==> src/rtl/wb_arbiter_pkg.sv <==
// Shared types for the register-file write-back arbiter.
// Entry layout and FSM encoding used by the arbiter and its load queue.
package wb_arbiter_pkg;

  localparam int DW  = 32;
  localparam int RFW = 5;

  typedef enum logic {
    NORMAL,
    DRAIN
  } state_t;

  typedef struct packed {
    logic [RFW-1:0] rd;
    logic [DW-1:0]  data;
  } entry_t;

endpackage

==> src/rtl/wb_fifo.sv <==
// Small FIFO of pending load write-backs.
// Also reports which live entries target a given register.
module wb_fifo
  import wb_arbiter_pkg::*;
#(
  parameter int QDEPTH = 2
) (
  input  logic              clk,
  input  logic              rst,
  input  logic              push,
  input  logic              pop,
  input  entry_t            din,
  input  logic [RFW-1:0]    match_rd,
  output entry_t            head,
  output logic              full,
  output logic              empty,
  output logic [2:0]        count,
  output logic [QDEPTH-1:0] match
);

  // Storage is sized for the largest legal depth; pointers wrap at QDEPTH.
  localparam int SLOTS = 4;

  entry_t     mem [SLOTS];
  logic [3:0] vld;
  logic [1:0] wp;
  logic [1:0] rp;

  function automatic logic [1:0] nxt(input logic [1:0] p);
    return (p == 2'(QDEPTH - 1)) ? 2'd0 : p + 2'd1;
  endfunction

  always_ff @(posedge clk) begin
    if (rst) begin
      wp    <= '0;
      rp    <= '0;
      vld   <= '0;
      count <= '0;
    end else begin
      if (push) begin
        mem[wp] <= din;
        vld[wp] <= 1'b1;
        wp      <= nxt(wp);
      end
      if (pop) begin
        vld[rp] <= 1'b0;
        rp      <= nxt(rp);
      end
      count <= count + 3'(push) - 3'(pop);
    end
  end

  assign head  = mem[rp];
  assign full  = (count == 3'(QDEPTH));
  assign empty = (count == 3'd0);

  always_comb begin
    match = '0;
    for (int i = 0; i < QDEPTH; i++)
      match[i] = vld[i] && (mem[i].rd == match_rd);
  end

endmodule

==> src/rtl/wb_arbiter.sv <==
// Write-back arbiter: in-order ALU results vs. queued load results.
// ALU wins in NORMAL unless it would overtake a queued write to the same reg.
module wb_arbiter
  import wb_arbiter_pkg::*;
#(
  parameter int DW     = wb_arbiter_pkg::DW,
  parameter int RFW    = wb_arbiter_pkg::RFW,
  parameter int QDEPTH = 2
) (
  input  logic           clk,
  input  logic           rst,
  input  logic           alu_valid,
  input  logic [RFW-1:0] alu_reg,
  input  logic [DW-1:0]  alu_data,
  output logic           alu_ready,
  input  logic           ld_valid,
  input  logic [RFW-1:0] ld_reg,
  input  logic [DW-1:0]  ld_data,
  output logic           ld_ready,
  output logic           rf_we,
  output logic [RFW-1:0] wreg,
  output logic [DW-1:0]  wdata,
  output logic [2:0]     q_count
);

  state_t            state;
  entry_t            head;
  logic              full;
  logic              empty;
  logic [QDEPTH-1:0] match;
  logic              conflict;
  logic              alu_grant;
  logic              push;
  logic              pop;
  logic [2:0]        cnt_nxt;

  wb_fifo #(.QDEPTH(QDEPTH)) u_fifo (
    .clk      (clk),
    .rst      (rst),
    .push     (push),
    .pop      (pop),
    .din      ('{rd: ld_reg, data: ld_data}),
    .match_rd (alu_reg),
    .head     (head),
    .full     (full),
    .empty    (empty),
    .count    (q_count),
    .match    (match)
  );

  assign conflict  = (alu_reg != '0) && (|match);
  assign alu_ready = (state == NORMAL) && !conflict && !rst;
  assign ld_ready  = !full && !rst;
  assign alu_grant = alu_valid && alu_ready;
  // r0 loads are accepted but never take a queue slot.
  assign push      = ld_valid && ld_ready && (ld_reg != '0);
  assign pop       = !empty && !alu_grant && !rst;
  assign cnt_nxt   = q_count + 3'(push) - 3'(pop);

  always_ff @(posedge clk) begin
    if (rst) begin
      state <= NORMAL;
      rf_we <= 1'b0;
      wreg  <= '0;
      wdata <= '0;
    end else begin
      if (alu_grant) begin
        rf_we <= (alu_reg != '0);
        wreg  <= alu_reg;
        wdata <= alu_data;
      end else if (pop) begin
        rf_we <= (head.rd != '0);
        wreg  <= head.rd;
        wdata <= head.data;
      end else begin
        rf_we <= 1'b0;
      end
      unique case (state)
        NORMAL: if (cnt_nxt == 3'(QDEPTH)) state <= DRAIN;
        DRAIN:  if (cnt_nxt == 3'd0) state <= NORMAL;
        default: state <= NORMAL;
      endcase
    end
  end

endmodule
==> config.mk <==
export PLATFORM = asap7
export DESIGN_NAME = wb_arbiter
export DESIGN_NICKNAME = d
export VERILOG_FILES = /design/src/rtl/wb_arbiter_pkg.sv /design/src/rtl/wb_fifo.sv /design/src/rtl/wb_arbiter.sv
export SDC_FILE = /design/constraint.sdc
export NUM_CORES = 1
export LEC_CHECK = 0
export BUFFER_PORTS_ARGS = -buffer_cell BUFx4_ASAP7_75t_R
export CORE_MARGIN = 2
export CORE_UTILIZATION = 34
export CORNER = TC
export DETAILED_ROUTE_END_ITERATION = 16
export PLACE_DENSITY = 0.6
export REMOVE_ABC_BUFFERS = 1
export SYNTH_ARGS = -nofsm -noshare
export SYNTH_HDL_FRONTEND = slang
export SYNTH_SLANG_ARGS = --single-unit
==> constraint.sdc <==
# times in ps, capacitances in fF
create_clock -name clk -period 1255 [get_ports clk]
set_input_delay 251 -clock clk [delete_from_list [all_inputs] [get_ports clk]]
set_output_delay 251 -clock clk [all_outputs]
set_load 0.5 [all_outputs]
==> asap7_excerpts/config.mk <==
# Excerpt of asap7/config.mk
# The design's config.mk overrides what is set with ?=.
export DONT_USE_CELLS          = *x1p*_ASAP7* *xp*_ASAP7*
export DONT_USE_CELLS          += SDF* ICG*
export MIN_ROUTING_LAYER       ?= M2
export MIN_CLK_ROUTING_LAYER   ?= M4
export MAX_ROUTING_LAYER       ?= M7
==> asap7_excerpts/tech.lef <==
# Excerpt of asap7/lef/asap7_tech_1x_201209.lef
LAYER M1
  TYPE ROUTING ;
  DIRECTION VERTICAL ;
  PITCH 0.036 ;
  WIDTH 0.018 ;
END M1
LAYER M2
  TYPE ROUTING ;
  DIRECTION HORIZONTAL ;
  WIDTH 0.018 ;
  PITCH 0.045 0.036 ;
END M2
LAYER M3
  TYPE ROUTING ;
  DIRECTION VERTICAL ;
  PITCH 0.036 ;
  WIDTH 0.018 ;
END M3
LAYER M4
  TYPE ROUTING ;
  DIRECTION HORIZONTAL ;
  PITCH 0.048 ;
  WIDTH 0.024 ;
END M4
LAYER M5
  TYPE ROUTING ;
  DIRECTION VERTICAL ;
  PITCH 0.048 ;
  WIDTH 0.024 ;
END M5
LAYER M6
  TYPE ROUTING ;
  DIRECTION HORIZONTAL ;
  PITCH 0.064 ;
  WIDTH 0.032 ;
END M6
LAYER M7
  TYPE ROUTING ;
  DIRECTION VERTICAL ;
  PITCH 0.064 ;
  WIDTH 0.032 ;
  TYPE ROUTING ;
  DIRECTION VERTICAL ;
END M7
# Excerpt of asap7/lef/asap7sc7p5t_28_R_1x_220121a.lef
SITE asap7sc7p5t
  CLASS CORE ;
  SIZE 0.054 BY 0.270 ;
END asap7sc7p5t
==> asap7_excerpts/setRC.tcl <==
# Excerpt of asap7/setRC.tcl
# kohm/um and fF/um, for estimates until the routed wires are extracted.
set_layer_rc -layer M2 -resistance 4.62311E-02 -capacitance 1.84542E-01
set_layer_rc -layer M3 -resistance 3.63251E-02 -capacitance 1.53955E-01
set_layer_rc -layer M4 -resistance 2.03083E-02 -capacitance 1.89434E-01
set_layer_rc -layer M5 -resistance 1.93005E-02 -capacitance 1.71593E-01
set_layer_rc -layer M6 -resistance 1.18619E-02 -capacitance 1.76146E-01
set_layer_rc -layer M7 -resistance 1.25311E-02 -capacitance 1.47030E-01
set_wire_rc -signal -resistance 3.23151E-02 -capacitance 1.73323E-01
set_wire_rc -clock -resistance 5.13971E-02 -capacitance 1.44549E-01
==> asap7_excerpts/cells.lib <==
/* Excerpt of the cell library that the flow read, with its values unchanged. It holds, for a
   selection of cell families, the type with the most total area after synthesis of run 1. It also
   covers part of the worst setup path after layout of run 1. Some of that path's arcs have their
   delay table, with only the index points near the path's slews and loads. Further tables are
   examples, with their first few index points only. Units and nominal conditions, the same in each
   file, are given once. Everything else is left out. */
/* asap7/lib/NLDM/asap7sc7p5t_AO_RVT_TT_nldm_211120.lib.gz */
library (asap7sc7p5t_AO_RVT_TT_nldm_211120) {
  delay_model : table_lookup;
  capacitive_load_unit (1,ff);
  leakage_power_unit : "1pW";
  time_unit : "1ps";
  voltage_unit : "1V";
  input_threshold_pct_fall : 50;
  input_threshold_pct_rise : 50;
  nom_temperature : 25;
  nom_voltage : 0.7;
  output_threshold_pct_fall : 50;
  output_threshold_pct_rise : 50;
  slew_lower_threshold_pct_fall : 10;
  slew_lower_threshold_pct_rise : 10;
  slew_upper_threshold_pct_fall : 90;
  slew_upper_threshold_pct_rise : 90;
  operating_conditions (PVT_0P7V_25C) {
    process : 1;
    temperature : 25;
    voltage : 0.7;
  }
  power_lut_template (power_template_7x7_x1) {
    variable_1 : input_transition_time;
    variable_2 : total_output_net_capacitance;
  }
  cell (AO21x1_ASAP7_75t_R) {
    area : 0.08748;
    leakage_power () {
      value : 121.333;
    }
    pin (Y) {
      direction : output;
      function : "(A1 * A2) + (B)";
      internal_power () {
        related_pin : "B";
        when : "(!A1 * !A2)";
        rise_power (power_template_7x7_x1) {
          index_1 ("5, 10, 20");
          index_2 ("0.72, 1.44, 2.88");
          values ( \
            "0.101072, 0.105126, 0.108445", \
            "0.096912, 0.100737, 0.104178", \
            "0.092836, 0.0960597, 0.100402" \
          );
        }
      }
    }
    pin (A1) {
      direction : input;
      capacitance : 0.556025;
    }
    pin (A2) {
      direction : input;
      capacitance : 0.57002;
    }
    pin (B) {
      direction : input;
      capacitance : 0.570737;
    }
  }
}
/* asap7/lib/NLDM/asap7sc7p5t_INVBUF_RVT_TT_nldm_220122.lib.gz */
library (asap7sc7p5t_INVBUF_RVT_TT_nldm_211120) {
  lu_table_template (delay_template_7x7_x1) {
    variable_1 : input_net_transition;
    variable_2 : total_output_net_capacitance;
  }
  cell (BUFx3_ASAP7_75t_R) {
    area : 0.08748;
    pin (Y) {
      direction : output;
      function : "A";
      timing () {
        related_pin : "A";
        timing_sense : positive_unate;
        timing_type : combinational;
        cell_rise (delay_template_7x7_x1) {
          index_1 ("10, 20");
          index_2 ("11.52, 23.04, 46.08, 92.16");
          values ( \
            "31.6066, 46.9681, 77.5072, 138.462", \
            "34.7612, 50.1283, 80.6707, 141.619" \
          );
        }
      }
    }
    pin (A) {
      direction : input;
      capacitance : 0.62959;
    }
  }
  cell (BUFx4_ASAP7_75t_R) {
    area : 0.10206;
    pin (Y) {
      direction : output;
      function : "A";
      timing () {
        related_pin : "A";
        timing_sense : positive_unate;
        timing_type : combinational;
        cell_fall (delay_template_7x7_x1) {
          index_1 ("5, 10, 20");
          index_2 ("5.76, 11.52");
          values ( \
            "29.8807, 35.8191", \
            "31.5193, 37.4587", \
            "35.1102, 41.0524" \
          );
        }
      }
    }
    pin (A) {
      direction : input;
      capacitance : 0.538751;
    }
  }
  cell (INVx2_ASAP7_75t_R) {
    area : 0.05832;
    pin (Y) {
      direction : output;
      function : "!A";
      timing () {
        related_pin : "A";
        timing_sense : negative_unate;
        timing_type : combinational;
        cell_rise (delay_template_7x7_x1) {
          index_1 ("10, 20, 40, 80");
          index_2 ("1.44, 2.88, 5.76");
          values ( \
            "8.27935, 11.1874, 16.9408", \
            "11.0707, 14.8192, 20.7805", \
            "14.8689, 20.0835, 27.8112", \
            "20.0249, 27.2426, 38.1003" \
          );
        }
      }
    }
    pin (A) {
      direction : input;
      capacitance : 1.19281;
    }
  }
}
/* asap7/lib/NLDM/asap7sc7p5t_OA_RVT_TT_nldm_211120.lib.gz */
library (asap7sc7p5t_OA_RVT_TT_nldm_211120) {
  cell (OA211x2_ASAP7_75t_R) {
    area : 0.11664;
    leakage_power () {
      value : 158.446;
    }
    pin (Y) {
      direction : output;
      function : "(A1 * B * C) + (A2 * B * C)";
    }
    pin (A1) {
      direction : input;
      capacitance : 0.488092;
    }
    pin (A2) {
      direction : input;
      capacitance : 0.516908;
    }
    pin (B) {
      direction : input;
      capacitance : 0.393812;
    }
    pin (C) {
      direction : input;
      capacitance : 0.404454;
    }
  }
}
/* asap7/lib/NLDM/asap7sc7p5t_SEQ_RVT_TT_nldm_220123.lib */
library (asap7sc7p5t_SEQ_RVT_TT_nldm_220123) {
  power_lut_template (passive_power_template_7x1) {
    variable_1 : input_transition_time;
  }
  cell (DFFHQNx1_ASAP7_75t_R) {
    area : 0.2916;
    leakage_power () {
      value : 229.737;
    }
    pin (QN) {
      direction : output;
      function : "IQN";
    }
    pin (CLK) {
      direction : input;
      capacitance : 0.474736;
      internal_power () {
        when : "(!D * !QN)";
        fall_power (passive_power_template_7x1) {
          index_1 ("5, 10, 20");
          values ( \
            "0.573837, 0.570405, 0.564506" \
          );
        }
      }
    }
    pin (D) {
      direction : input;
      capacitance : 0.558822;
    }
    ff (IQN,IQNN) {
      clocked_on : "CLK";
      next_state : "!D";
    }
  }
}
/* asap7/lib/NLDM/asap7sc7p5t_SIMPLE_RVT_TT_nldm_211120.lib.gz */
library (asap7sc7p5t_SIMPLE_RVT_TT_nldm_211120) {
  lu_table_template (delay_template_7x7_x1) {
    variable_1 : input_net_transition;
    variable_2 : total_output_net_capacitance;
  }
  cell (AND3x1_ASAP7_75t_R) {
    area : 0.08748;
    pin (Y) {
      direction : output;
      function : "(A * B * C)";
      timing () {
        related_pin : "B";
        timing_sense : positive_unate;
        timing_type : combinational;
        cell_rise (delay_template_7x7_x1) {
          index_1 ("40, 80, 160");
          index_2 ("0.72, 1.44");
          values ( \
            "30.2558, 34.1009", \
            "36.0929, 39.9638", \
            "44.0733, 48.1499" \
          );
        }
      }
    }
    pin (A) {
      direction : input;
      capacitance : 0.589755;
    }
    pin (B) {
      direction : input;
      capacitance : 0.553015;
    }
    pin (C) {
      direction : input;
      capacitance : 0.55229;
    }
  }
  cell (NAND2x1_ASAP7_75t_R) {
    area : 0.08748;
    leakage_power () {
      value : 91.2355;
    }
    pin (Y) {
      direction : output;
      function : "(!A) + (!B)";
    }
    pin (A) {
      direction : input;
      capacitance : 0.990183;
    }
    pin (B) {
      direction : input;
      capacitance : 0.990331;
    }
  }
  cell (NOR2x1_ASAP7_75t_R) {
    area : 0.08748;
    leakage_power () {
      value : 82.0628;
    }
    pin (Y) {
      direction : output;
      function : "(!A * !B)";
    }
    pin (A) {
      direction : input;
      capacitance : 1.00136;
    }
    pin (B) {
      direction : input;
      capacitance : 1.01718;
    }
  }
}
# Word-level counts from Yosys, hierarchy flattened
# Memory sizes are Yosys's and may differ from the RTL's. A register that Yosys moved wholly into a read port is not among the register bits.
# Index checks and enable logic that the tools add are counted.
# classes
n_lt_le_gt_ge,4
add_sub_neg,4
reduce_logical,25
eq_ne,6
muxes,23
n_bitwise,4
# op_table
op,count
32-bit two-way mux,2
5-bit nonzero test,3
1-bit logical AND,13
4-bit two-way mux,3
5-bit equality test,2
5-bit two-way mux,2
1-bit two-way mux,9
2-bit two-way mux,4
3-bit by 2-bit equality test with 1-bit output (second input constant),2
3-bit zero test,2
2-bit by 3-bit < comparator with 1-bit output (second input constant),2
1-bit zero test,5
2-bit by 1-bit adder with 2-bit output (second input constant),2
4-bit AND,1
1-bit demux with 2-bit select,2
2-bit by 1-bit equality test with 1-bit output (second input constant),2
2-bit by 1-bit greater-or-equal comparator with 1-bit output (second input constant),2
4-bit inverter,1
4-bit bitwise OR,1
3-bit by 1-bit adder with 3-bit output,1
3-bit by 1-bit subtractor with 3-bit output,1
1-bit case mux with 2 select lines,1
2-bit nonzero test,1
2-bit OR reduction,1
1-bit inverter,1
# totals
in_bits,78
mem_count,1
wordCells,75
mem_bits_rw,148
regBits,50
# memory_table
memory,depth,word_bits,read_ports,rd_ports_with_merged_regs,write_ports,line,rtl
u_fifo.mem,4,37,3,1,1,wb_fifo.sv:24,entry_t mem [SLOTS];

# Longest topological paths before layout
# Gate-level depths: netlist of run 1.
# depth
word_depth,15
mapped_depth,14

# By module
# Synthesis of run 1 repeated with hierarchy kept, for this count alone.
# unflattened
cells_unflattened,1163
area_unflattened_um2,144.604
# modules_own_cells
module,cells_each,seq_area_each_um2,instances,area_each_um2
wb_fifo,921,46.364,1,112.324
wb_arbiter,242,11.372,1,32.280

# Worst setup path before layout of run 1
# No wires, ideal clock.
# synth_timing
kind,input-to-reg
start,input rst
end,register state
path_buffers,2
arrival_ps,600.0
setup_slack_ps,635.5
cell_stages,14
cell_sequence,BUFx3 INVx1 NAND3x1 AO221x1 BUFx6f AND2x2 XNOR2x2 AND2x2 FAx1 XNOR2x2 XNOR2x2 INVx1 AO21x1 AO21x1
# synth_via
elab_chain_cells,10
# synth_rtl
element,line,rtl
from (decl),wb_arbiter.sv:11,"input logic rst,"
"parallel branches: the longest is 10 deep, another holds 3-bit by 1-bit adder with 3-bit output",--,
to (signal assigned),wb_arbiter.sv:79,NORMAL: if (cnt_nxt == 3'(QDEPTH)) state <= DRAIN;
to (signal assigned),wb_arbiter.sv:80,DRAIN: if (cnt_nxt == 3'd0) state <= NORMAL;
to (signal assigned),wb_arbiter.sv:81,default: state <= NORMAL;
to (decl),wb_arbiter.sv:26,state_t state;
# Several ways; the timed one is not identified.
# A chain may end at the register's enable or synchronous reset.

# Worst setup path in the final report of run 1
# layout_timing
start,input rst
end,output alu_ready
# layout_via
elab_chain_cells,2
# layout_rtl
element,line,rtl
1-bit zero test,wb_arbiter.sv:52,assign alu_ready = (state == NORMAL) && !conflict && !rst;
1-bit logical AND,wb_arbiter.sv:52,
to (decl),wb_arbiter.sv:15,"output logic alu_ready,"
# No other way between the ends.

# The excerpt's cells in the synthesized netlist of run 1
# synth_cells_by_type
cell_type,count,area_um2
DFFHQNx1,198,57.737
AO21x1,177,15.484
OA211x2,107,12.480
NOR2x1,129,11.285
NAND2x1,95,8.311
BUFx3,12,1.050
AND3x1,11,0.962
types not in the excerpt (24),330,26.988
total,1059,134.296

# Worst setup path after layout of run 1, arc by arc
# Loads are pin plus wire capacitance. Wire resistance can move a delay away from a plain table lookup.
# layout_path_start
kind,input-to-output
port_arrival_ps,251.0
# layout_arcs
cell_type,arc,edges,input_wire_delay_ps,in_slew_ps,load_cap_fF,cell_delay_ps
BUFx4,A to Y,fall to fall,0.1,0.2,9.65,31.8
INVx2,A to Y,fall to rise,1.1,26.0,1.94,13.6
BUFx3,A to Y,rise to rise,0.0,15.5,45.58,69.8
AND3x1,B to Y,rise to rise,4.1,153.3,1.24,46.3
BUFx4,A to Y,rise to rise,0.0,19.7,0.75,26.1
# layout_path_end
arrival_ps,444.1
required_ps,1004.0
setup_slack_ps,559.9

==> out/summary.log, run 1 <==
qor: outcome.status finished clean
qor: routing.postRouteAntennaNets 0
qor: cells_and_area.final_cell_mix DFFHQNx1_ASAP7_75t_R, AO21x1_ASAP7_75t_R, NOR2x1_ASAP7_75t_R
qor: routing.m2_routed_length 1280 um
qor: worst_setup_path.critPathCaptureType primary output
qor: timing.worstMarginPinSlew 258 ps
qor: timing.final.setup_skew 6.52 ps
qor: synthesis.synth.yosys.seq_area_share 43.0%
qor: power_and_ir_drop.pwr_density_cell 4720 mW/mm2
qor: floorplanning.pin_count 121
qor: timing.final.hold.worst_slack 59.0 ps
qor: power_and_ir_drop.irDropWorstVdd 1.22 mV
qor: clock_tree.tritoncts built
qor: floorplanning.die-width 23.9 um
qor: floorplanning.placement_rows 73
qor: cells_and_area.fillerInstances 1933
qor: cells_and_area.post-route-cell-area 151 um2
qor: timing.period_share 55.4%
qor: routing.remaining_drc_errors 0
qor: floorplanning.die_footprint 570 um2
qor: global_routing.first_global_vias 7902
qor: worst_setup_path.type_of_origin_of_the_critical_path primary input
qor: clock_tree.post-cts-setup-buffer-count 0
qor: routing.via_per_instance_ratio 6.83
qor: clock_tree.cts.htree.levels 4
qor: synthesis.mean_instance_size_in_the_synthesized_netlist 0.127 um2
qor: timing.report.final.slew_viol_count 0
qor: synthesis.postSynthRegisterBits 198
qor: timing.max_clock_freq 1440 MHz
qor: routing.routedWlPerCell 2.22 um
qor: clock_tree.number_of_buffers_inserted_during_clock_tree_synthesis 17
qor: timing.timing.setup.tns 0 ps
qor: timing.setup_viol_count_final 0
qor: clock_tree.hold_buffers 0
qor: clock_tree.clock_latency 87 ps
qor: cells_and_area.design.final.nets 1212
qor: clock_tree.clock_tree.buffer_depth 2
qor: timing.final_hold_viol_count 0
qor: worst_setup_path.critPathKind primary input to primary output
qor: worst_setup_path.timing.critical_path.slowest_stage_cell BUFx3_ASAP7_75t_R
qor: routing.dr.first_iter.drc_count 193
qor: place.hpwlAfterDp 1820 um
qor: timing.rsz0062_at_grt false
qor: synthesis.synth.largest_area_cell DFFHQNx1_ASAP7_75t_R
qor: worst_setup_path.worstPathBufferInverterCount 4
qor: worst_hold_path.min-delay-start u_fifo.vld[0]$_SDFF_PP0_
qor: synthesis.synth_cells 1059
qor: synthesis.netlist_top_cells_area DFFHQNx1_ASAP7_75t_R, AO21x1_ASAP7_75t_R, OA211x2_ASAP7_75t_R
qor: worst_setup_path.path_delay_family buffers and inverters
qor: power_and_ir_drop.total_leakage_power 132 nW
qor: clock_tree.post_cts.resized_instances 0
qor: cells_and_area.layout.cells.most_common DFFHQNx1_ASAP7_75t_R
qor: synthesis.netlist_cell_types 31
qor: synthesis.synth_largest_type_area_fraction 43.0%
qor: place.placedInstanceArea 145 um2
qor: worst_setup_path.arrival 444 ps
qor: clock_tree.cts.reportedPaths.clkPinSlew 19 ps
qor: worst_setup_path.cp_cell_sequence BUFx4 -> INVx2 -> BUFx3 -> AND3x1 -> BUFx4
qor: clock_tree.clockRootBuffer BUFx4_ASAP7_75t_R
qor: synthesis.syn_area 134 um2
qor: worst_setup_path.reg2reg_depth 12
qor: floorplanning.core_area 391 um2
qor: clock_tree.tritoncts_num_sinks 198
qor: worst_setup_path.r2r_end state$_SDFF_PP0_
qor: cells_and_area.drive_gt1_share 31.4%
qor: routing.wl_m3 1230 um
qor: run.max_cap_viol_count 0
qor: global_routing.global_route.usage.total 6.05%
qor: routing.dr_total_vias 8818
qor: worst_setup_path.worst_path_most_repeated_cell BUFx4_ASAP7_75t_R
qor: global_routing.grt_pass1_wl 4340 um
qor: timing.worst_slew_margin_rel 19.3%
qor: routing.drt-pass1-iter-count 4
qor: worst_setup_path.ff_to_ff_start u_fifo.mem[1][35]$_DFFE_PP_
qor: worst_setup_path.timing.critical_path.fanout_max 45
qor: place.gp_congestion 0.528
qor: worst_setup_path.path_depth 5
qor: place.numPortBuffers 120
qor: worst_setup_path.reg2reg_setup_slack 720 ps
qor: global_routing.overflow_left_after_global_routing 0
qor: global_routing.grt_max_degree 77
qor: routing.m4_length 235 um
qor: routing.drt-total-wl 2870 um
qor: worst_setup_path.timing.critical_path.required 1004 ps
qor: synthesis.yosys_warnings 1
qor: worst_setup_path.critical_path.startpoint rst
qor: floorplanning.initial_core_util 34.4%
qor: cells_and_area.syn2layout_area_growth 12.2%
qor: timing.final.min_clock_period 695 ps
qor: worst_setup_path.critPathMaxStageDelay 70 ps
qor: floorplanning.die-height 23.9 um
qor: worst_setup_path.endpoint alu_ready
qor: cells_and_area.n_antenna_cell 0
qor: worst_hold_path.min_path_type register to register
sequential cells by signal, indices dropped and copies added (netlist names), named ones only:
signal,flops
u_fifo.vld,2
rf_we,1
u_fifo.count,3
u_fifo.wp,2
wdata,32
state,1
wreg,5
u_fifo.rp,2
u_fifo.mem,148
Yosys cell counts, drive strengths merged:
master / instances
AND2: 47
AND3: 13
AND4: 2
AO21: 177
AO221: 1
AO32: 1
AOI21: 3
AOI211: 3
AOI22: 1
AOI221: 1
BUF: 76
DFFHQN: 198
FA: 1
INV: 124
NAND2: 95
NAND3: 2
NOR2: 129
OA21: 22
OA211: 107
OAI21: 1
OAI22: 1
OR2: 2
OR3: 34
OR4: 2
OR5: 2
XNOR2: 4
XOR2: 10
worst reg2reg max path, stage delays in order (launching register included):
cell,delay [ps]
DFFHQNx1_ASAP7_75t_R,67
XOR2x2_ASAP7_75t_R,41
AND4x1_ASAP7_75t_R,41
AO221x1_ASAP7_75t_R,124
AND2x2_ASAP7_75t_R,49
XNOR2x2_ASAP7_75t_R,36
AND2x2_ASAP7_75t_R,21
FAx1_ASAP7_75t_R,23
XNOR2x2_ASAP7_75t_R,42
XNOR2x2_ASAP7_75t_R,31
INVx1_ASAP7_75t_R,12
AO21x1_ASAP7_75t_R,23
AO21x1_ASAP7_75t_R,21
power breakdown:
group | internal (mW) | switching (mW) | total (mW) | leakage [nW]
sequential | 0.273 | 0.0363 | 0.309 | 44.4
clock | 0.0761 | 0.0691 | 0.145 | 7.47
combinational | 0.161 | 0.0969 | 0.258 | 80.0
total | 0.509 | 0.202 | 0.712 | 132
per-stage QoR:
step                cells  setup WS, ps  utilization (%)  total power, mW
global route         1292           550             38.6            0.738
CTS                  1292           557             38.6            0.717
floorplan             983           447                -            0.522
detailed placement   1260           503             37.2            0.575
global placement     1259           507             37.2            0.573
finish               1292           560             38.6            0.712
worst min path at each step:
| stage | end | slack [ps] | cells after the start |
|---|---|---|---|
| finish | u_fifo.vld[0]$_SDFF_PP0_ | 59 | 1 |
| global route | u_fifo.vld[0]$_SDFF_PP0_ | 60 | 1 |
| CTS | u_fifo.vld[0]$_SDFF_PP0_ | 59 | 1 |
| detailed placement | u_fifo.vld[0]$_SDFF_PP0_ | 59 | 1 |
| global placement | u_fifo.vld[0]$_SDFF_PP0_ | 59 | 1 |
| floorplan | u_fifo.vld[0]$_SDFF_PP0_ | 56 | 1 |
per-layer routing:
layer | part of all wire (%) | track usage (%) | vias up
M5 | 4.2 | 2.03 | 0
M2 | 45 | 14.4 | 4764
M4 | 8.2 | 2.58 | 86
M3 | 43 | 10.8 | 335
M7 | 0 | 0 | -
M1 | - | - | 3633
M6 | 0 | 0 | 0
final cells by class:
cell class	count	area (um2)	share of cell area, %
clock buffers	24	4.51	2.99
clock inverters	8	0.729	0.484
inverters	124	5.44	3.61
multi-input cells	661	64.6	42.9
flip-flops and latches	198	57.8	38.3
well taps	146	4.26	2.82
repair buffers	131	13.4	8.88
cells by family after synthesis:
family	Yosys count	share of synthesized area (%)
buffers and inverters	200	8.89
flip-flops	198	43.0
adder cells (fa/ha/maj)	1	0.152
AO/OA/AOI/OAI	318	23.8
XOR/XNOR	14	1.67
AND/OR/NAND/NOR	328	22.5
Power figures use the tool's default switching activity.
==> run 2, diff against run 1 <==
--- a/config.mk
+++ b/config.mk
@@ -5,6 +5,7 @@
 export SDC_FILE = /design/constraint.sdc
 export NUM_CORES = 1
 export LEC_CHECK = 0
+export ABC_AREA = 1
 export BUFFER_PORTS_ARGS = -buffer_cell BUFx4_ASAP7_75t_R
 export CORE_MARGIN = 2
 export CORE_UTILIZATION = 34
==> constraint.sdc (replaced) <==
# times in ps, capacitances in fF
create_clock -name clk -period 660 [get_ports clk]
set_input_delay 132 -clock clk [delete_from_list [all_inputs] [get_ports clk]]
set_output_delay 132 -clock clk [all_outputs]
set_load 0.5 [all_outputs]
==> run 2 against run 1 <==
Compared with the run above: sequential power increased by 86%; cell count fell by 1.7%; first-iteration DRC count fell by 41%; largest cell class unchanged.
==> out/summary.log, run 2 <==
qor: outcome.status finished clean [unchanged]
qor: cells_and_area.design.final.nets 1190 [was 1212]
qor: power_and_ir_drop.power_report.internal_total 0.941 mW [was 0.509 mW]
qor: timing.final.min_clock_period 476 ps
qor: power_and_ir_drop.p_comb_share 35.1% [was 36.2%]
qor: clock_tree.tritoncts_num_sinks 198 [unchanged]
qor: floorplanning.pin_count 121 [unchanged]
qor: synthesis.netlist_top_cells_area DFFHQNx1_ASAP7_75t_R, OA21x2_ASAP7_75t_R, AO21x1_ASAP7_75t_R [was DFFHQNx1_ASAP7_75t_R, AO21x1_ASAP7_75t_R, OA211x2_ASAP7_75t_R]
qor: floorplanning.initial_core_util 34.5% [was 34.4%]
qor: clock_tree.hold_buffers 0 [unchanged]
qor: synthesis.netlist_top_cells_count DFFHQNx1_ASAP7_75t_R, AO21x1_ASAP7_75t_R, OA21x2_ASAP7_75t_R [was DFFHQNx1_ASAP7_75t_R, AO21x1_ASAP7_75t_R, NOR2x1_ASAP7_75t_R]
qor: place.gp_congestion 0.537 [was 0.528]
qor: clock_tree.clock_latency 87 ps [about the same]
qor: power_and_ir_drop.power.switching_fraction 29.4% [was 28.4%]
qor: run.max_cap_viol_count 0 [unchanged]
qor: clock_tree.clock_tree.buffer_depth 2 [unchanged]
qor: floorplanning.die-height 23.9 um [about the same]
qor: routing.remaining_drc_errors 0 [unchanged]
qor: power_and_ir_drop.pwr-share-seq 43.1% [was 43.4%]
qor: worst_setup_path.path_delay_family flip-flops [was buffers and inverters]
qor: clock_tree.post_cts.resized_instances 0 [unchanged]
qor: timing.worst_slew_margin_rel 25.6% [was 19.3%]
qor: cells_and_area.layout.core_utilization 38.9% [was 38.6%]
qor: global_routing.grt_max_degree 75 [was 77]
qor: place.hpwlAfterDp 2000 um [was 1820 um]
qor: cells_and_area.syn2layout_area_growth 12.6% [was 12.2%]
qor: clock_tree.cts.reportedPaths.clkPinSlew 20 ps [was 19 ps]
qor: routing.via_per_instance_ratio 7.11 [was 6.83]
qor: timing.final_hold_viol_count 0 [unchanged]
qor: timing.timing.setup.tns 0 ps [unchanged]
qor: clock_tree.tritoncts built [unchanged]
qor: global_routing.global_route.usage.total 6.27% [was 6.05%]
qor: global_routing.overflow_left_after_global_routing 0 [unchanged]
qor: worst_setup_path.timing.critical_path.slowest_stage_cell DFFHQNx1_ASAP7_75t_R [was BUFx3_ASAP7_75t_R]
qor: cells_and_area.n_antenna_cell 0 [unchanged]
qor: global_routing.grt_pass1_wl 4540 um [was 4340 um]
qor: worst_setup_path.worstPathBufferInverterCount 2 [was 4]
qor: power_and_ir_drop.total_power 1.33 mW [was 0.712 mW]
qor: timing.rsz0062_at_grt false [unchanged]
qor: synthesis.mean_instance_size_in_the_synthesized_netlist 0.130 um2 [was 0.127 um2]
qor: global_routing.first_global_vias 8250 [was 7902]
qor: clock_tree.number_of_buffers_inserted_during_clock_tree_synthesis 17 [unchanged]
qor: cells_and_area.largest_register_ffs 148 [unchanged]
qor: power_and_ir_drop.pwr_density_cell 8760 mW/mm2 [was 4720 mW/mm2]
qor: floorplanning.placement_rows 73 [unchanged]
qor: routing.dr_total_vias 9030 [was 8818]
qor: timing.final.setup_skew 6.23 ps [was 6.52 ps]
qor: clock_tree.clockRootBuffer BUFx4_ASAP7_75t_R [unchanged]
qor: cells_and_area.fillerInstances 1952 [was 1933]
qor: synthesis.netlist_cell_types 30 [was 31]
qor: timing.worst_slack 184 ps [was 560 ps]
qor: synthesis.synth_largest_type_area_fraction 42.7% [was 43.0%]
qor: synthesis.synth_cells 1038 [was 1059]
qor: timing.setup_viol_count_final 0 [unchanged]
qor: timing.report.final.slew_viol_count 0 [unchanged]
qor: synthesis.yosys_warnings 1 [unchanged]
qor: synthesis.synth.largest_area_cell DFFHQNx1_ASAP7_75t_R [unchanged]
qor: cells_and_area.final_cell_mix DFFHQNx1_ASAP7_75t_R, AO21x1_ASAP7_75t_R, OA21x2_ASAP7_75t_R [was DFFHQNx1_ASAP7_75t_R, AO21x1_ASAP7_75t_R, NOR2x1_ASAP7_75t_R]
qor: worst_setup_path.timing.critical_path.required 528 ps [was 1004 ps]
qor: timing.max_clock_freq 2100 MHz
qor: worst_setup_path.timing.critical_path.fanout_max 17 [was 45]
qor: floorplanning.die_footprint 573 um2 [was 570 um2]
qor: worst_setup_path.critPathCaptureType primary output [unchanged]
qor: cells_and_area.drive_gt1_share 35.3% [was 31.4%]
qor: worst_setup_path.type_of_origin_of_the_critical_path register [was primary input]
qor: cells_and_area.largest-register u_fifo.mem [unchanged]
qor: power_and_ir_drop.power.share.clock 21.9% [was 20.4%]
qor: synthesis.syn_area 135 um2 [was 134 um2]
qor: timing.worstMarginPinSlew 238 ps [was 258 ps]
qor: routing.routedWlPerCell 2.36 um [was 2.22 um]
qor: routing.postRouteAntennaNets 0 [unchanged]
qor: floorplanning.core_area 392 um2 [was 391 um2]
qor: cells_and_area.biggestRegsByFlops u_fifo.mem (148), wdata (32), wreg (5) [unchanged]
qor: worst_hold_path.min_path_type register to register [unchanged]
qor: clock_tree.post-cts-setup-buffer-count 0 [unchanged]
qor: synthesis.synth.yosys.seq_area_share 42.7% [was 43.0%]
qor: routing.drt-total-wl 3000 um [was 2870 um]
qor: power_and_ir_drop.power.switching 0.392 mW [was 0.202 mW]
qor: place.numPortBuffers 120 [unchanged]
qor: routing.drt-pass1-iter-count 4 [unchanged]
qor: worst_setup_path.arrival 344 ps [was 444 ps]
qor: worst_setup_path.critPathMaxStageDelay 74 ps [was 70 ps]
qor: floorplanning.die-width 23.9 um [about the same]
qor: place.placement.setup.worst_slack 136 ps [was 503 ps]
qor: worst_setup_path.critPathKind register to primary output [was primary input to primary output]
qor: synthesis.post_synth_arst_share 0% [unchanged]
qor: routing.dr.first_iter.drc_count 114 [was 193]
qor: power_and_ir_drop.total_leakage_power 137 nW [was 132 nW]
qor: power_and_ir_drop.irDropWorstVdd 2.51 mV [was 1.22 mV]
qor: worst_setup_path.cp_cell_sequence XNOR2x1 -> NOR2x1 -> NAND3x1 -> NAND2x1 -> AOI21x1 -> BUFx3 -> BUFx4 [was BUFx4 -> INVx2 -> BUFx3 -> AND3x1 -> BUFx4]
qor: timing.period_share 72.1%
qor: clock_tree.cts.htree.levels 4 [unchanged]
qor: synthesis.dominantRegCellSynth DFFHQNx1_ASAP7_75t_R [unchanged]
qor: cells_and_area.layout.cells.most_common DFFHQNx1_ASAP7_75t_R [unchanged]
qor: synthesis.synth_most_common_cell DFFHQNx1_ASAP7_75t_R [unchanged]
qor: synthesis.postSynthRegisterBits 198 [unchanged]
==> run 2: metal layers <==
layer / wire length [um] / GRT usage, % / up-vias
M1: - / - / 3615
M2: 1300 / 14.8 / 4959
M3: 1350 / 11.7 / 364
M4: 207 / 2.02 / 92
M5: 144 / 2.23 / 0
M6: 0 / 0 / 0
M7: 0 / 0 / -
==> run 2: layout make-up <==
type                    instances  area (um2)  share of cell area (%)
multi-input cells             703        68.4                    44.9
flip-flops and latches        198        57.8                    38.0
well taps                     146        4.26                    2.80
inverters                      59        2.64                    1.73
clock inverters                 4       0.321                   0.211
clock buffers                  28        5.25                    3.45
repair buffers                132        13.6                    8.93
==> run 2: kinds of logic after synthesis <==
group	share of synthesized area, %
buffers and inverters	6.66
and+or+nand+nor	17.9
xor gates and xnor gates	2.63
DFF	42.7
AOI/OAI and AO/OA	29.9
adders and majority gates	0.151
==> run 2: power groups by stage <==
stage	combinational (mW)	sequential, mW	clock, mW
3_5_place_dp	0.470	0.588	0
2_1_floorplan	0.366	0.587	0
4_1_cts	0.471	0.575	0.294
5_1_grt	0.491	0.580	0.304
3_3_place_gp	0.467	0.588	0
6_report	0.467	0.574	0.291
==> run 2: worst min-delay path, cell delays in order, from the launching register on <==
cell and delay, ps:
DFFHQNx1_ASAP7_75t_R 54, NAND2x1_ASAP7_75t_R 10, OA21x2_ASAP7_75t_R 16
==> run 2: metrics by stage <==
step                      cell area [um2]  hold WS (ps)  cells
after CTS                             152          65.0   1270
after global placement                147          64.7   1238
after global routing                  152          65.9   1270
after detailed placement              147          64.5   1238
final                                 152          64.8   1270
after floorplan                       129          61.7    960
==> run 2: path summary, 6_finish.rpt <==
check | start | end | slack, ps | cells past startpoint
max | u_fifo.mem[1][36]$_DFFE_PP_ | alu_ready | 184 | 7
min | u_fifo.mem[3][31]$_DFFE_PP_ | u_fifo.mem[3][31]$_DFFE_PP_ | 65 | 2
max reg2reg | u_fifo.mem[0][35]$_DFFE_PP_ | wdata[27]$_SDFFE_PP0P_ | 216 | 11
min reg2reg | u_fifo.mem[3][31]$_DFFE_PP_ | u_fifo.mem[3][31]$_DFFE_PP_ | 65 | 2
==> run 3, diff against run 2 <==
--- a/config.mk
+++ b/config.mk
@@ -5,7 +5,7 @@
 export SDC_FILE = /design/constraint.sdc
 export NUM_CORES = 1
 export LEC_CHECK = 0
-export ABC_AREA = 1
+export ABC_AREA = 0
 export BUFFER_PORTS_ARGS = -buffer_cell BUFx4_ASAP7_75t_R
 export CORE_MARGIN = 2
 export CORE_UTILIZATION = 34
==> constraint.sdc (replaced) <==
# times in ps, capacitances in fF
create_clock -name clk -period 440 [get_ports clk]
set_input_delay 88 -clock clk [delete_from_list [all_inputs] [get_ports clk]]
set_output_delay 88 -clock clk [all_outputs]
set_load 0.5 [all_outputs]
==> run 3 against run 2 <==
Compared with the run above: clock skew grew 0.30 ps; setup slack lost 150 ps; utilization grew 0.17 points; via count fell by 1.2%; sequential power increased by 53%; register-to-register slack lost 180 ps; count of clock-buffer cells in the layout shrank 4; combinational power grew 58%; design area grew 0.17%; clock power grew 49%; critical path depth grew 5; critical endpoint is now state$_SDFF_PP0_; largest cell class unchanged.
==> out/summary.log, run 3 (same netlist as run 1, synthesis figures left out) <==
qor: run.max_cap_viol_count 0 [unchanged]
qor: timing.final.setup_skew 6.53 ps [was 6.23 ps]
qor: timing.period_share 92.8%
qor: floorplanning.die_footprint 570 um2 [was 573 um2]
qor: worst_setup_path.reg2reg_depth 12 [was 11]
qor: routing.drt-total-wl 2800 um [was 3000 um]
qor: cells_and_area.regArea 57.8 um2 [unchanged]
qor: worst_setup_path.r2r_end state$_SDFF_PP0_ [was wdata[27]$_SDFFE_PP0P_]
qor: worst_hold_path.min_path_type primary input to register [was register to register]
qor: routing.dr_total_vias 8920 [was 9030]
qor: outcome.status finished clean [unchanged]
qor: power_and_ir_drop.total_power 2.06 mW [was 1.33 mW]
qor: clock_tree.number_of_buffers_inserted_during_clock_tree_synthesis 17 [unchanged]
qor: cells_and_area.final_cell_mix DFFHQNx1_ASAP7_75t_R, AO21x1_ASAP7_75t_R, NOR2x1_ASAP7_75t_R [was DFFHQNx1_ASAP7_75t_R, AO21x1_ASAP7_75t_R, OA21x2_ASAP7_75t_R]
qor: worst_hold_path.hold_depth 2 [unchanged]
qor: floorplanning.initial_core_util 34.4% [was 34.5%]
qor: clock_tree.post-cts-setup-buffer-count 0 [unchanged]
qor: cells_and_area.multi_input_comb_area 64.6 um2 [was 68.4 um2]
qor: timing.rsz0062_at_grt false [unchanged]
qor: worst_setup_path.timing.critical_path.required 521 ps [was 528 ps]
qor: routing.drt-pass1-iter-count 4 [unchanged]
qor: clock_tree.clock_latency 89 ps [was 87 ps]
qor: cells_and_area.drive_gt1_share 32.1% [was 35.3%]
qor: timing.final_hold_viol_count 0 [unchanged]
qor: worst_setup_path.critPathKind register to register [was register to primary output]
qor: floorplanning.pin_count 121 [unchanged]
qor: global_routing.grt_max_degree 77 [was 75]
qor: clock_tree.hold_buffers 0 [unchanged]
qor: worst_setup_path.cp_cell_sequence XOR2x2 -> AND4x1 -> AO221x1 -> AND2x2 -> XNOR2x2 -> AND2x2 -> FAx1 -> XNOR2x2 -> XNOR2x2 -> INVx1 -> AO21x1 -> AO21x1 [was XNOR2x1 -> NOR2x1 -> NAND3x1 -> NAND2x1 -> AOI21x1 -> BUFx3 -> BUFx4]
qor: power_and_ir_drop.total_leakage_power 136 nW [was 137 nW]
qor: cells_and_area.biggestRegsByFlops u_fifo.mem (148), wdata (32), wreg (5) [unchanged]
qor: power_and_ir_drop.pwr_density_cell 13500 mW/mm2 [was 8760 mW/mm2]
qor: cells_and_area.largest-register u_fifo.mem [unchanged]
qor: cells_and_area.layout.cells.most_common DFFHQNx1_ASAP7_75t_R [unchanged]
qor: clock_tree.cts.reportedPaths.clkPinSlew 19 ps [was 20 ps]
qor: worst_setup_path.worst_path_most_repeated_cell XNOR2x2_ASAP7_75t_R
qor: floorplanning.placement_rows 73 [unchanged]
qor: routing.dr.first_iter.drc_count 177 [was 114]
qor: timing.report.final.slew_viol_count 0 [unchanged]
qor: worst_setup_path.critPathMaxStageDelay 65 ps [was 74 ps]
qor: clock_tree.clockRootBuffer BUFx4_ASAP7_75t_R [unchanged]
qor: cells_and_area.largest_register_ffs 148 [unchanged]
qor: clock_tree.tritoncts_num_sinks 198 [unchanged]
qor: routing.postRouteAntennaNets 0 [unchanged]
qor: routing.remaining_drc_errors 0 [unchanged]
qor: cells_and_area.final-instance-count-excl-fill 1304 [was 1270]
qor: floorplanning.die-width 23.9 um [about the same]
qor: place.gp_congestion 0.523 [was 0.537]
qor: global_routing.global_route.usage.total 5.98% [was 6.27%]
qor: place.hpwlAfterDp 1820 um [was 2000 um]
qor: timing.final.min_clock_period 408 ps
qor: clock_tree.cts.htree.levels 4 [unchanged]
qor: timing.setup_viol_count_final 0 [unchanged]
qor: clock_tree.clock_tree.buffer_depth 2 [unchanged]
qor: worst_hold_path.min-delay-start ld_data[25] [was u_fifo.mem[3][31]$_DFFE_PP_]
qor: power_and_ir_drop.irDropWorstVdd 3.63 mV [was 2.51 mV]
qor: worst_setup_path.critPathCaptureType register [was primary output]
qor: cells_and_area.design.final.nets 1225 [was 1190]
qor: timing.worst_slew_margin_rel 40.1% [was 25.6%]
qor: global_routing.first_global_vias 8063 [was 8250]
qor: worst_setup_path.type_of_origin_of_the_critical_path register [unchanged]
qor: place.placed_cells_incl_taps 1273 [was 1238]
qor: floorplanning.core_area 391 um2 [was 392 um2]
qor: routing.via_per_instance_ratio 6.84 [was 7.11]
qor: worst_setup_path.arrival 489 ps [was 344 ps]
qor: worst_setup_path.reg2reg_setup_slack 32 ps [was 216 ps]
qor: timing.worstMarginPinSlew 192 ps [was 238 ps]
qor: worst_hold_path.min_to u_fifo.mem[3][25]$_DFFE_PP_ [was u_fifo.mem[3][31]$_DFFE_PP_]
qor: floorplanning.die-height 23.9 um [about the same]
qor: cells_and_area.fillerInstances 1859 [was 1952]
qor: worst_setup_path.timing.critical_path.fanout_max 3 [was 17]
qor: global_routing.overflow_left_after_global_routing 0 [unchanged]
qor: place.numPortBuffers 120 [unchanged]
qor: worst_setup_path.critical_path.startpoint u_fifo.mem[1][35]$_DFFE_PP_ [was u_fifo.mem[1][36]$_DFFE_PP_]
qor: clock_tree.tritoncts built [unchanged]
qor: clock_tree.post_cts.resized_instances 0 [unchanged]
qor: timing.max_clock_freq 2450 MHz
qor: routing.routedWlPerCell 2.14 um [was 2.36 um]
qor: global_routing.grt_pass1_wl 4290 um [was 4540 um]
qor: worst_setup_path.timing.critical_path.slowest_stage_cell DFFHQNx1_ASAP7_75t_R [unchanged]
qor: cells_and_area.n_antenna_cell 0 [unchanged]
qor: cells_and_area.syn2layout_area_growth 13.5% [was 12.6%]
qor: worst_setup_path.ff_to_ff_start u_fifo.mem[1][35]$_DFFE_PP_ [was u_fifo.mem[0][35]$_DFFE_PP_]
[run 3: per-stage QoR]
step	setup TNS, ps	worst slack (ps)	hold WS [ps]	utilization, %	instance area (um2)
2_1_floorplan	-17085	-273	55.8	-	128
3_3_place_gp	-15.7	-15.7	58.8	37.6	147
3_5_place_dp	-18.6	-18.6	58.5	37.6	147
4_1_cts	0	32.7	23.3	39.0	152
5_1_grt	0	24.3	20.8	39.0	152
6_report	0	31.9	28.3	39.0	152
[run 3: how the worst max path moves through the flow]
stage,endpoint,slack (ps),cells after the start
after CTS,state$_SDFF_PP0_,33,12
after global placement,state$_SDFF_PP0_,-16,13
after floorplan,wreg[3]$_SDFFE_PP0P_,-273,5
final,state$_SDFF_PP0_,32,12
after detailed placement,state$_SDFF_PP0_,-19,13
after global routing,state$_SDFF_PP0_,24,12
[run 3: routing by layer]
| metal | up-vias | part of all wire [%] | routed length [um] | track usage, % |
|---|---|---|---|---|
| M7 | - | 0 | 0 | 0 |
| M6 | 0 | 0 | 0 | 0 |
| M5 | 0 | 5.1 | 143 | 2.39 |
| M4 | 89 | 7.6 | 213 | 2.17 |
| M3 | 370 | 43 | 1200 | 10.6 |
| M2 | 4803 | 44 | 1240 | 14.4 |
| M1 | 3658 | - | - | - |
[run 3: critical path, delay by kind of cell, from the launching register on]
family | cells | cell delay [ps]
xor+xnor | 4 | 148
buf+inv | 1 | 12
simple gates | 3 | 81
compound gates | 3 | 73
flops | 1 | 65
fa+ha+maj | 1 | 22
[run 3: layout make-up]
type | count | share of cell area (%)
Multi-Input combinational cell | 661 | 42.4
Sequential cell | 198 | 37.9
Timing Repair Buffer | 144 | 9.72
Inverter | 124 | 3.57
Clock buffer | 24 | 3.19
Tap cell | 146 | 2.79
Clock inverter | 7 | 0.430
[run 3: where the power goes]
part / total, mW / switching (mW) / leakage, nW / internal [mW]
logic: 0.739 / 0.278 / 83.1 / 0.461
clock network: 0.435 / 0.199 / 8.04 / 0.237
registers: 0.881 / 0.103 / 44.4 / 0.778
total: 2.06 / 0.580 / 136 / 1.48
